## config.mk

```make
export PLATFORM = ihp-sg13g2
export DESIGN_NAME = step_pulser
export DESIGN_NICKNAME = d
export VERILOG_FILES = /design/src/rtl/step_pulser.sv
export SDC_FILE = /design/constraint.sdc
export NUM_CORES = 1
export LEC_CHECK = 0
export ABC_AREA = 1
export BUFFER_PORTS_ARGS = -buffer_cell sg13g2_buf_2
export CORE_MARGIN = 22
export CORE_UTILIZATION = 61
export DETAILED_ROUTE_END_ITERATION = 6
export MAX_ROUTING_LAYER = Metal4
export PLACE_DENSITY = 0.87
export SYNTH_ARGS = -nofsm -noshare
export SYNTH_HDL_FRONTEND = slang
export SYNTH_SLANG_ARGS = --single-unit
```

## constraint.sdc

```tcl
create_clock -name clk -period 3.3 [get_ports clk]
set_clock_uncertainty 0.15 [all_clocks]
set_input_delay 0.66 -clock clk [delete_from_list [all_inputs] [get_ports clk]]
set_output_delay 0.66 -clock clk [all_outputs]
set_load 0.01 [all_outputs]
```

## src/rtl/step_pulser.sv

```systemverilog
`default_nettype none
// +--------------------------------------------------------------------------+
// | step_pulser: pops step segments from a fifo and emits step/dir pulses.   |
// | Optional position counter enabled by defining STEP_PULSER_POSITION_EN.   |
// | Revision: 1.0 - initial release                                          |
// +--------------------------------------------------------------------------+
module step_pulser #(
  parameter int unsigned PulseWidth = 8,
  parameter int unsigned DirSetup   = 4
) (
  input  logic        clk,
  input  logic        rst,
  input  logic        data_available,
  output logic        data_request,
  input  logic [31:0] data,
  output logic        step_out,
  output logic        dir_out,
  output logic        busy,
  output logic [31:0] position
);

  typedef enum logic [2:0] {
    S_IDLE  = 3'd0,
    S_FETCH = 3'd1,
    S_SETUP = 3'd2,
    S_HIGH  = 3'd3,
    S_LOW   = 3'd4
  } state_t;

  localparam logic [15:0] c_pulse_width = 16'(PulseWidth);
  localparam logic [15:0] c_high_load   = 16'(PulseWidth - 1);
  localparam logic [15:0] c_setup_load  = 16'(DirSetup - 1);

  state_t      r_state, w_state_next;
  logic        r_armed;
  logic        r_dir, w_dir_next;
  logic [14:0] r_count, w_count_next;
  logic [15:0] r_low_len, w_low_len_next;
  logic [15:0] r_timer, w_timer_next;

  logic        w_new_dir;
  logic [14:0] w_new_count;
  logic [15:0] w_new_period;

  assign w_new_dir    = data[31];
  assign w_new_count  = data[30:16];
  assign w_new_period = data[15:0];

  always_ff @(posedge clk or posedge rst) begin
    if (rst) begin
      r_state   <= S_IDLE;
      r_armed   <= 1'b0;
      r_dir     <= 1'b0;
      r_count   <= '0;
      r_low_len <= '0;
      r_timer   <= '0;
    end else begin
      r_state   <= w_state_next;
      r_armed   <= 1'b1;
      r_dir     <= w_dir_next;
      r_count   <= w_count_next;
      r_low_len <= w_low_len_next;
      r_timer   <= w_timer_next;
    end
  end

  // r_armed holds off the first request until a clock edge after reset release.
  always_comb begin
    w_state_next   = r_state;
    w_dir_next     = r_dir;
    w_count_next   = r_count;
    w_low_len_next = r_low_len;
    w_timer_next   = r_timer;
    data_request   = 1'b0;
    case (r_state)
      S_IDLE: begin
        if (data_available && r_armed) begin
          data_request = 1'b1;
          w_state_next = S_FETCH;
        end
      end
      S_FETCH: begin
        if (w_new_count == '0) begin
          w_state_next = S_IDLE;
        end else begin
          w_dir_next   = w_new_dir;
          w_count_next = w_new_count;
          // Low phase length = max(period, PulseWidth+1) - PulseWidth.
          w_low_len_next = (w_new_period > c_pulse_width) ?
                           (w_new_period - c_pulse_width) : 16'd1;
          if (w_new_dir != r_dir) begin
            w_state_next = S_SETUP;
            w_timer_next = c_setup_load;
          end else begin
            w_state_next = S_HIGH;
            w_timer_next = c_high_load;
          end
        end
      end
      S_SETUP: begin
        if (r_timer == '0) begin
          w_state_next = S_HIGH;
          w_timer_next = c_high_load;
        end else begin
          w_timer_next = r_timer - 16'd1;
        end
      end
      S_HIGH: begin
        if (r_timer == '0) begin
          w_state_next = S_LOW;
          w_timer_next = r_low_len - 16'd1;
          w_count_next = r_count - 15'd1;
        end else begin
          w_timer_next = r_timer - 16'd1;
        end
      end
      S_LOW: begin
        if (r_timer == '0) begin
          if (r_count != '0) begin
            w_state_next = S_HIGH;
            w_timer_next = c_high_load;
          end else begin
            w_state_next = S_IDLE;
          end
        end else begin
          w_timer_next = r_timer - 16'd1;
        end
      end
      default: w_state_next = S_IDLE;
    endcase
  end

  assign step_out = (r_state == S_HIGH);
  assign dir_out  = r_dir;
  assign busy     = (r_state != S_IDLE);

`ifdef STEP_PULSER_POSITION_EN
  logic [31:0] r_position;
  logic        w_step_rise;

  assign w_step_rise = (w_state_next == S_HIGH) && (r_state != S_HIGH);

  always_ff @(posedge clk or posedge rst) begin
    if (rst) begin
      r_position <= '0;
    end else if (w_step_rise) begin
      r_position <= w_dir_next ? (r_position + 32'd1) : (r_position - 32'd1);
    end
  end

  assign position = r_position;
`else
  assign position = '0;
`endif

endmodule
`default_nettype wire

```

==> results of run 1 <==
[kinds of logic (layout without fill, tap and decap cells)]
kind of cell	Yosys count	after routing	share of synthesized area, %
multiplexers	1	1	0.287
flip-flops	52	52	40.2
buffers and inverters	118	147	12.8
XOR/XNOR	17	17	3.90
AND/OR/NAND/NOR	216	216	27.7
AO/OA/AOI/OAI	97	97	14.9
other	2	33	0.229
[sequential cells by signal, summed over array words and instances, names as in the netlist]
register and flops:
dir_out 1, r_armed 1, r_count 15, r_low_len 16, r_state 3, r_timer 16
[worst max-delay path, delay by kind of cell (launching register included)]
family | cells | cell delay [ns]
simple gates | 10 | 1.61
buf+inv | 2 | 0.41
flops | 1 | 0.21
compound gates | 1 | 0.05
[placed cells by master, fill, tap and decap left out, drive strengths merged, types with 13 or more instances in the layout]
master / Yosys / routed
tielo: 1 / 32
nand3: 14 / 14
nand2: 102 / 102
dfrbpq: 52 / 52
inv: 73 / 77
buf: 45 / 70
o21ai: 47 / 47
nor2: 54 / 54
xnor2: 13 / 13
nor3: 18 / 18
a21oi: 38 / 38
[power by group through the flow]
stage	registers (mW)	clock network, mW	logic [mW]
after CTS	0.791	0.246	0.0478
final	0.791	0.239	0.0498
after global placement	0.801	0	0.0460
after global routing	0.790	0.265	0.0558
after floorplan	0.802	0	0.0318
after detailed placement	0.802	0	0.0477
[worst min-delay path by stage]
stage,from,endpoint,slack (ns),depth (start not counted)
after floorplan,r_timer[3],r_timer[3],0.12,2
after global placement,r_timer[8],r_timer[8],0.13,2
after detailed placement,r_timer[8],r_timer[8],0.14,2
after CTS,r_timer[8],r_timer[8],0.15,2
after global routing,r_timer[8],r_timer[8],0.17,2
final,r_timer[7],r_timer[7],0.15,2
[cell type report]
cell class / count / area, um^2
tie: 33 / 240
timing repair buffer: 61 / 512
sequential: 52 / 2550
clock inverter: 4 / 21.8
clock buffer: 9 / 131
fill: 539 / 3190
inverter: 73 / 397
multi-input combinational: 331 / 2960
[layer usage]
layer / track usage [%] / routed length (um) / vias up
Metal2: 18.0 / 5970 / 1339
Metal3: 11.5 / 4980 / 61
Metal5: - / 0 / -
Metal1: - / - / 1692
Metal4: 0.0217 / 240 / 0
==> summary.md, run 1 <==
| Metric | Value |
|---|---|
| Run status | finished, final reports clean |
| Initial antenna violation count | 0 |
| Syn avg cell area | 12.6 um^2 |
| Setup crit end | r_count[4] |
| Ant. Diodes | 0 |
| Final period util | 77.3% |
| Pre-CTS WS | 0.772 ns |
| Area contributors post-synth | dfrbpq_1 (40%), nand2_1 (11%), o21ai_1 (6.7%) |
| DR DRC count | 0 |
| Fmax | 392 MHz |
| Wire per inst | 19.9 um |
| GRT Total Usage | 10.0% |
| Fin area | 6810 um^2 |
| I/O pins | 71 |
| Vias in the first global route | 3043 |
| Final total power | 1.08 mW |
| H-Tree Depth | 3 |
| Total net switching power | 168 uW |
| Hold_ws | 0.146 ns |
| Nets | 596 |
| Mapped Cells | 503 |
| Root Buffer | buf_4 |
| First-pass GRT wire length | 17800 um |
| Clk Latency, worst-skew pair | 0.24 ns |
| Final setup TNS | 0 ns |
| Mapped Area | 6330 um^2 |
| Pin count of the biggest net entering global routing | 9 |
| Max-capacitance violation count | 0 |
| Final worst path period need | 2.55 ns |
| FF+latch count, synth | 52 |
| Fin. max-slew vios | 0 |
| Max IR drop VDD | 1.55 mV |
| CTS Buf Count | 9 |
| Internal power | 913 uW |
| Synth top cells by count | nand2_1 (98), inv_1 (73), nor2_1 (53) |
| Starting DRC count in detailed routing | 129 |
| Final core occ | 68.1% |
| Logic pwr share | 4.6% |
| RSZ-0062 raised after global routing | no |
| Area growth syn-to-layout | 7.57% |
| GPL Wtd Cong | 0.655 |
| Library cells used by synthesis | 28 |
| Least-Margin Pin Slew | 0.481 ns |
| Sequential group share of total power | 73.3% |
| Worst stage delay on the critical path | 0.27 ns |
| Reg2reg start | r_timer[0] |
| Critical path class | reg2reg |
| Top FF cell, synth | dfrbpq_1 |
| Die footprint | 21300 um^2 |
| Count leader, synth | nand2_1 |
| Port Buf Inserts | 38 |
| CTS Hold Bufs | 0 |
| Routed Antenna Nets | 0 |
| Max-slew headroom at the worst pin | 80.8% |
| Crit path DAT | 2.51 ns |
| Cts repair resizes | 0 |
| Leakage Power | 226 nW |
| Sequential area share after synthesis | 40.2% |
| Initial Util | 63.3% |
| Top-area cell type share of the netlist area | 40.2% |
| Power Dens Cells | 159 nW/um^2 |
| Final setup fails | 0 |
| Synth area leader | dfrbpq_1 |
| Core Area | 10000 um^2 |
| Tap cells | 0 |
| Final WL | 11200 um |
| Clock power frac | 22.1% |
| Crit path launch | r_timer[0] |
| WP data required | 3.26 ns |
| Final Hold Fails | 0 |
| Die height | 146 um |
| Crit end category | register |
| Row cnt | 26 |
| CP Launch Type | register |
| # clock sinks | 52 |
| Postcts setup bufs | 0 |
| Hold Crit Class | reg2reg |
| Crit-path max FO | 8 |
| Most common cell on crit path | nor3_2 |
| Critical path, cell by cell | nor2_2 > nand4_1 > nor3_2 > nand4_1 > nor3_2 > nand3_1 > nor3_2 > nand2_2 > nand2_2 > buf_1 > buf_1 > nand2_1 > o21ai_1 |
| Remaining Overflow, GRT | 0 |
| Ys Warns | 1 |
| R2R depth | 13 |
| Share of post-route cells with drive strength above 1 | 11.0% |
| Sw Ratio | 15.5% |
| FF-to-FF setup slack | 0.75 ns |
| Reg2reg end | r_count[4] |
| Placed Cells | 550 |
| DIE WIDTH | 146 um |
| Crit-path slowest cell | nand4_1 |
| Clock Path Buffers | 2 |
| Reg clk slew, reported paths | 0.05 ns |
| Cell Area, Placed | 6660 um^2 |
| DRT Pass-1 Iters | 4 |
| DR vias | 3092 |
| CTS tree | built |
| Max-fanout violation count | 0 |
| Final WS setup | 0.750 ns |
| Layout Cells excl Fill | 563 |
| HPWL Detailed | 9250 um |
| Vias per Instance | 5.49 |
Power figures use the tool's default switching activity.
==> inputs of run 2 (changes only) <==
==> config.mk (replaced) <==
export PLATFORM = ihp-sg13g2
export DESIGN_NAME = step_pulser
export DESIGN_NICKNAME = d
export VERILOG_FILES = /design/src/rtl/step_pulser.sv
export SDC_FILE = /design/constraint.sdc
export NUM_CORES = 1
export LEC_CHECK = 0
export ABC_AREA = 0
export BUFFER_PORTS_ARGS = -buffer_cell sg13g2_buf_2
export CORE_MARGIN = 22
export CORE_UTILIZATION = 52
export DETAILED_ROUTE_END_ITERATION = 6
export MAX_ROUTING_LAYER = Metal4
export PLACE_DENSITY = 0.79
export SYNTH_ARGS = -nofsm -noshare
export SYNTH_HDL_FRONTEND = slang
export SYNTH_SLANG_ARGS = --single-unit
==> constraint.sdc (replaced) <==
create_clock -name clk -period 2.1 [get_ports clk]
set_clock_uncertainty 0.15 [all_clocks]
set_input_delay 0.42 -clock clk [delete_from_list [all_inputs] [get_ports clk]]
set_output_delay 0.42 -clock clk [all_outputs]
set_load 0.01 [all_outputs]
==> run 2 against run 1 <==
Effect of this change: maximum frequency rose by 36%; critical path depth down 6; utilization shrank 12 points; first-iteration DRC count increased by 79%; sequential share of layout area is 0.35 points lower; via count grew 6.4%; worst setup slack worse by 0.53 ns; die area rose by 13%; largest power group unchanged; highest routed layer unchanged.
==> summary.md, run 2 <==
| Metric | Value |
|---|---|
| Run status | finished, final reports clean (unchanged) |
| Synth top cells by count | o21ai_1 (73), dfrbpq_1 (52), buf_1 (47) (was nand2_1 (98), inv_1 (73), nor2_1 (53)) |
| Power Dens Cells | 253 nW/um^2 (was 159 nW/um^2) |
| Fin. max-slew vios | 0 (unchanged) |
| Row cnt | 29 (was 26) |
| Final setup TNS | 0 ns (unchanged) |
| Postcts setup bufs | 0 (unchanged) |
| Leakage Power | 355 nW (was 226 nW) |
| CP Launch Type | register (unchanged) |
| CTS Buf Count | 9 (unchanged) |
| Critical path, cell by cell | nor4_2 > nand4_1 > or3_1 > a221oi_1 > buf_2 > a22oi_1 > o21ai_1 (was nor2_2 > nand4_1 > nor3_2 > nand4_1 > nor3_2 > nand3_1 > nor3_2 > nand2_2 > nand2_2 > buf_1 > buf_1 > nand2_1 > o21ai_1) |
| Nets | 549 (was 596) |
| # clock sinks | 52 (unchanged) |
| Wire per inst | 24.4 um (was 19.9 um) |
| Mapped Area | 6410 um^2 (was 6330 um^2) |
| H-Tree Depth | 3 (unchanged) |
| Crit-path max FO | 8 (unchanged) |
| Port Buf Inserts | 38 (unchanged) |
| Crit-path slowest cell | a221oi_1 (was nand4_1) |
| Vias per Instance | 6.37 (was 5.49) |
| Biggest regs | r_low_len (16), r_timer (16), r_count (15) (unchanged) |
| RSZ-0062 raised after global routing | no (unchanged) |
| Crit path launch | r_count[0] (was r_timer[0]) |
| Synth area leader | dfrbpq_1 (unchanged) |
| Critical path class | reg2reg (unchanged) |
| Pre-CTS WS | 0.162 ns (was 0.772 ns) |
| Register area | 2550 um^2 (unchanged) |
| Hold path depth | 2 (unchanged) |
| Final worst path period need | 1.88 ns (was 2.55 ns) |
| Reg2reg end | r_timer[4] (was r_count[4]) |
| Routed Antenna Nets | 0 (unchanged) |
| Sequential area share after synthesis | 39.8% (was 40.2%) |
| DR vias | 3289 (was 3092) |
| Final core occ | 56.5% (was 68.1%) |
| Syn avg cell area | 13.9 um^2 (was 12.6 um^2) |
| HPWL Detailed | 10000 um (was 9250 um) |
| Fill cells | 695 (was 539) |
| DIE WIDTH | 155 um (was 146 um) |
| Vias in the first global route | 3297 (was 3043) |
| CTS tree | built (unchanged) |
| Final WS setup | 0.224 ns (was 0.750 ns) |
| Clk Latency, worst-skew pair | 0.24 ns (about the same) |
| Top-area cell type share of the netlist area | 39.8% (was 40.2%) |
| FF-to-FF setup slack | 0.22 ns (was 0.75 ns) |
| Hold Path Sink | r_timer[7] (unchanged) |
| DRT Pass-1 Iters | 4 (unchanged) |
| Share of post-route cells with drive strength above 1 | 12.4% (was 11.0%) |
| Final period util | 89.3% (was 77.3%) |
| Ant. Diodes | 0 (unchanged) |
| Cts repair resizes | 0 (unchanged) |
| Remaining Overflow, GRT | 0 (unchanged) |
| Initial Util | 52.7% (was 63.3%) |
| Reg clk slew, reported paths | 0.05 ns (about the same) |
| DR DRC count | 0 (unchanged) |
| Starting DRC count in detailed routing | 231 (was 129) |
| Ys Warns | 1 (unchanged) |
| I/O pins | 71 (unchanged) |
| Leading cell type in the layout, fill and taps excluded | o21ai_1 (was nand2_1) |
| Max-slew headroom at the worst pin | 82.6% (was 80.8%) |
| GRT Total Usage | 10.0% (about the same) |
| Root Buffer | buf_4 (unchanged) |
| Max-fanout violation count | 0 (unchanged) |
| Top Metal Used | Metal4 (unchanged) |
| Metal4 wire len | 488 um (was 240 um) |
| FF+latch count, synth | 52 (unchanged) |
| Metal2 Wirelength | 6780 um (was 5970 um) |
| Count leader, synth | o21ai_1 (was nand2_1) |
| Crit end category | register (unchanged) |
| Least-Margin Pin Slew | 0.437 ns (was 0.481 ns) |
| CTS Hold Bufs | 0 (unchanged) |
| Crit path DAT | 1.83 ns (was 2.51 ns) |
| Final setup fails | 0 (unchanged) |
| Max-capacitance violation count | 0 (unchanged) |
| GPL Wtd Cong | 0.648 (was 0.655) |
| WP buf/inv | 1 (was 2) |
| Reg2reg start | r_count[0] (was r_timer[0]) |
| Top FF cell, synth | dfrbpq_1 (unchanged) |
| Final WL | 12600 um (was 11200 um) |
| Initial antenna violation count | 0 (unchanged) |
| Tap cells | 0 (unchanged) |
| Hold Crit Class | reg2reg (unchanged) |
| Most frequent cells in the layout | o21ai_1 (73), dfrbpq_1 (52), buf_2 (44) (was nand2_1 (98), inv_1 (77), nor2_1 (53)) |
| Die footprint | 24000 um^2 (was 21300 um^2) |
| Core Area | 12200 um^2 (was 10000 um^2) |
| Fmax | 533 MHz (was 392 MHz) |
| Worst stage delay on the critical path | 0.33 ns (was 0.27 ns) |
| Clock Path Buffers | 2 (unchanged) |
| Max IR drop VDD | 1.96 mV (was 1.55 mV) |
| Die height | 155 um (was 146 um) |
| DR WL Metal3 | 5300 um (was 4980 um) |
| Final Hold Fails | 0 (unchanged) |
| HP Start | r_timer[7] (unchanged) |
| Top Family by Delay on Critical Path | simple AND/OR/NAND/NOR gates (unchanged) |
| Pin count of the biggest net entering global routing | 9 (unchanged) |
| WP data required | 2.06 ns (was 3.26 ns) |
| Library cells used by synthesis | 37 (was 28) |
| Area growth syn-to-layout | 7.25% (was 7.57%) |
| Mapped Cells | 460 (was 503) |
| First-pass GRT wire length | 20000 um (was 17800 um) |
| R2R depth | 7 (was 13) |
| Area occupied by multi-input gates | 3200 um^2 (was 2960 um^2) |
| Area contributors post-synth | dfrbpq_1 (40%), o21ai_1 (10%), buf_1 (5.3%) (was dfrbpq_1 (40%), nand2_1 (11%), o21ai_1 (6.7%)) |
[run 2: tightest hold or removal path: cells and delay by family, from the launching register on]
kind	cells	cell delay (ns)
flip-flops	1	0.19
AO/OA/AOI/OAI	1	0.04
AND/OR/NAND/NOR	1	0.04
[run 2: power breakdown]
part	switching [mW]	internal (mW)
logic	0.0484	0.0284
registers	0.00168	1.28
clock network	0.216	0.164
total	0.266	1.47
[run 2: per-layer routing]
metal | global-route usage, % | vias to the layer above
Metal1 | - | 1684
Metal2 | 18.9 | 1514
Metal3 | 10.9 | 91
Metal4 | 0 | 0
Metal5 | - | -
[run 2: cell families (layout without fill, tap and decap cells)]
logic type,after synthesis,after routing,share of synthesized area [%]
other,2,33,0.227
AND/OR/NAND/NOR,183,183,26.6
flip-flops,52,52,39.8
buffers and inverters,81,106,10.1
XOR/XNOR,19,19,4.30
AO/OA/AOI/OAI,120,120,18.2
multiplexers,3,3,0.849
[run 2: final cells by class]
class                           count  area share [%]
Multi-Input combinational cell    325            46.6
Inverter                           21            1.66
Tie cell                           33            3.48
Clock buffer                        9            1.90
Timing Repair Buffer               72            9.00
Clock inverter                      4           0.317
Sequential cell                    52            37.1
[run 2: worst max path at each step]
stage          slack, ns  cells after the start          to
5_1_grt             0.06                      7  r_timer[4]
6_report            0.22                      7  r_timer[4]
4_1_cts             0.25                      7  r_timer[8]
3_5_place_dp        0.16                      8  r_timer[8]
2_1_floorplan       0.41                      1     dir_out
3_3_place_gp        0.23                      8  r_timer[8]
[run 2: per-stage QoR]
step           hold WS (ns)  power [mW]  area (um^2)  instances
2_1_floorplan         0.122        1.35         6630        491
3_3_place_gp          0.135        1.37         6720        503
3_5_place_dp          0.143        1.37         6720        503
4_1_cts               0.153        1.75         6870        516
5_1_grt               0.180        1.80         6870        516
6_report              0.156        1.74         6870        516
==> inputs of run 3 (changes only) <==
--- a/config.mk
+++ b/config.mk
@@ -7,7 +7,7 @@
 export LEC_CHECK = 0
 export ABC_AREA = 0
 export BUFFER_PORTS_ARGS = -buffer_cell sg13g2_buf_2
-export CORE_MARGIN = 22
+export CORE_MARGIN = 24
 export CORE_UTILIZATION = 52
 export DETAILED_ROUTE_END_ITERATION = 6
 export MAX_ROUTING_LAYER = Metal4
==> run 3 against run 2 <==
Effect of this change: total power is essentially flat; routed wire length grew 1.9%; critical endpoint is now r_timer[5]; via count grew 0.30%; sequential cell count is the same; die area grew 5.2%; count of clock-buffer cells in the layout is the same.
==> summary.md, run 3 (synthesized netlist as in run 2, its figures left out) <==
| Metric | Value |
|---|---|
| Final period util | 87.6% (was 89.3%) |
| WP data required | 2.06 ns (about the same) |
| Critical path, cell by cell | nor4_1 > nand4_1 > or3_1 > a221oi_1 > buf_2 > a21oi_1 > o21ai_1 (was nor4_2 > nand4_1 > or3_1 > a221oi_1 > buf_2 > a22oi_1 > o21ai_1) |
| Most frequent cells in the layout | o21ai_1 (73), dfrbpq_1 (52), nand2_1 (43) (was o21ai_1 (73), dfrbpq_1 (52), buf_2 (44)) |
| Pre-CTS WS | 0.103 ns (was 0.162 ns) |
| Hold Crit Class | reg2reg (unchanged) |
| Run status | finished, final reports clean (unchanged) |
| Top Family by Delay on Critical Path | simple AND/OR/NAND/NOR gates (unchanged) |
| Postcts setup bufs | 0 (unchanged) |
| Area growth syn-to-layout | 7.25% (unchanged) |
| Wire per inst | 24.8 um (was 24.4 um) |
| CTS Buf Count | 9 (unchanged) |
| HPWL Detailed | 10400 um (was 10000 um) |
| Port Buf Inserts | 38 (unchanged) |
| CP Launch Type | register (unchanged) |
| Tap cells | 0 (unchanged) |
| Final setup TNS | 0 ns (unchanged) |
| Vias per Instance | 6.39 (was 6.37) |
| Max-slew headroom at the worst pin | 83.3% (was 82.6%) |
| Ant. Diodes | 0 (unchanged) |
| Final worst path period need | 1.84 ns (was 1.88 ns) |
| Vias in the first global route | 3357 (was 3297) |
| Fin area | 6870 um^2 (unchanged) |
| Die height | 159 um (was 155 um) |
| Leading cell type in the layout, fill and taps excluded | o21ai_1 (unchanged) |
| Final total power | 1.74 mW (about the same) |
| Initial antenna violation count | 0 (unchanged) |
| Fill cells | 650 (was 695) |
| Fmax | 543 MHz (was 533 MHz) |
| GRT Total Usage | 9.57% (was 10.0%) |
| Reg clk slew, reported paths | 0.05 ns (about the same) |
| Die footprint | 25300 um^2 (was 24000 um^2) |
| Nets | 549 (unchanged) |
| Clk Latency, worst-skew pair | 0.24 ns (about the same) |
| Clock Path Buffers | 2 (unchanged) |
| Crit-path max FO | 6 (was 8) |
| Routed Antenna Nets | 0 (unchanged) |
| Core Area | 11700 um^2 (was 12200 um^2) |
| DRT Pass-1 Iters | 4 (unchanged) |
| Critical path class | reg2reg (unchanged) |
| Worst stage delay on the critical path | 0.35 ns (was 0.33 ns) |
| Pin count of the biggest net entering global routing | 9 (unchanged) |
| I/O pins | 71 (unchanged) |
| WP buf/inv | 1 (unchanged) |
| Max-capacitance violation count | 0 (unchanged) |
| CTS tree | built (unchanged) |
| DR DRC count | 0 (unchanged) |
| Final Hold Fails | 0 (unchanged) |
| Leakage Power | 333 nW (was 355 nW) |
| GPL Wtd Cong | 0.680 (was 0.648) |
| Row cnt | 28 (was 29) |
| Cts repair resizes | 0 (unchanged) |
| RSZ-0062 raised after global routing | no (unchanged) |
| CTS Hold Bufs | 0 (unchanged) |
| Max IR drop VDD | 2.43 mV (was 1.96 mV) |
| Initial Util | 54.6% (was 52.7%) |
| Power Dens Cells | 253 nW/um^2 (about the same) |
| Fin. max-slew vios | 0 (unchanged) |
| Final WL | 12800 um (was 12600 um) |
| H-Tree Depth | 3 (unchanged) |
| DIE WIDTH | 159 um (was 155 um) |
| Root Buffer | buf_4 (unchanged) |
| Crit path DAT | 1.80 ns (was 1.83 ns) |
| Final setup fails | 0 (unchanged) |
| Crit end category | register (unchanged) |
| Least-Margin Pin Slew | 0.418 ns (was 0.437 ns) |
| Final core occ | 58.6% (was 56.5%) |
| Share of post-route cells with drive strength above 1 | 11.8% (was 12.4%) |
| Starting DRC count in detailed routing | 350 (was 231) |
| Final WS setup | 0.259 ns (was 0.224 ns) |
| Max-fanout violation count | 0 (unchanged) |
| Biggest regs | r_low_len (16), r_timer (16), r_count (15) (unchanged) |
| First-pass GRT wire length | 20500 um (was 20000 um) |
| DR vias | 3299 (was 3289) |
| Remaining Overflow, GRT | 0 (unchanged) |
| Crit-path slowest cell | a221oi_1 (unchanged) |
| # clock sinks | 52 (unchanged) |
| Cell Area, Placed | 6720 um^2 (unchanged) |
-- run 3: changes by cell type in the layout (fill, tap and decap cells not counted) --
cell	before	now
buf_1	27	30
buf_2	44	40
buf_4	9	10
-- run 3: per-stage QoR --
step           hold WS (ns)  instances
6_report              0.151        516
5_1_grt               0.179        516
4_1_cts               0.160        516
3_5_place_dp          0.148        503
3_3_place_gp          0.136        503
2_1_floorplan         0.122        491
-- run 3: power breakdown --
group | switching [mW] | internal (mW)
logic | 0.0501 | 0.0281
clock network | 0.213 | 0.164
registers | 0.00169 | 1.28
-- run 3: worst paths after layout --
path	slack, ns	cells past startpoint	end	start
max in group asynchronous	0.90	4	r_timer[11]	rst
min in group asynchronous	0.34	2	r_count[3]	rst
min reg2reg	0.15	2	r_low_len[15]	r_low_len[15]
max	0.26	7	r_timer[5]	r_timer[8]
min	0.15	2	r_low_len[15]	r_low_len[15]
max reg2reg	0.26	7	r_timer[5]	r_timer[8]
-- run 3: routing by layer --
metal   wire [um]  share of wire, %  vias up  GRT usage, %
Metal5          0                 0        -             -
Metal4        535               4.2        0             0
Metal3       5950                46       98          11.0
Metal2       6320                49     1517          17.3
Metal1          -                 -     1684             -
-- run 3: final cells by class --
type                       count  area [um^2]  area share (%)
clock inverter                 4         21.8           0.317
inverter                      21          114            1.66
sequential                    52         2550            37.1
tie                           33          240            3.48
multi-input combinational    325         3200            46.6
clock buffer                   9          131            1.90
timing repair buffer          72          619            9.00
-- run 3: worst register-to-register path, stage delays in order, from the launching register on --
cell and delay [ns]:
dfrbpq_1 0.22, nor4_1 0.23, nand4_1 0.23, or3_1 0.20
a221oi_1 0.35, buf_2 0.20, a21oi_1 0.05, o21ai_1 0.09
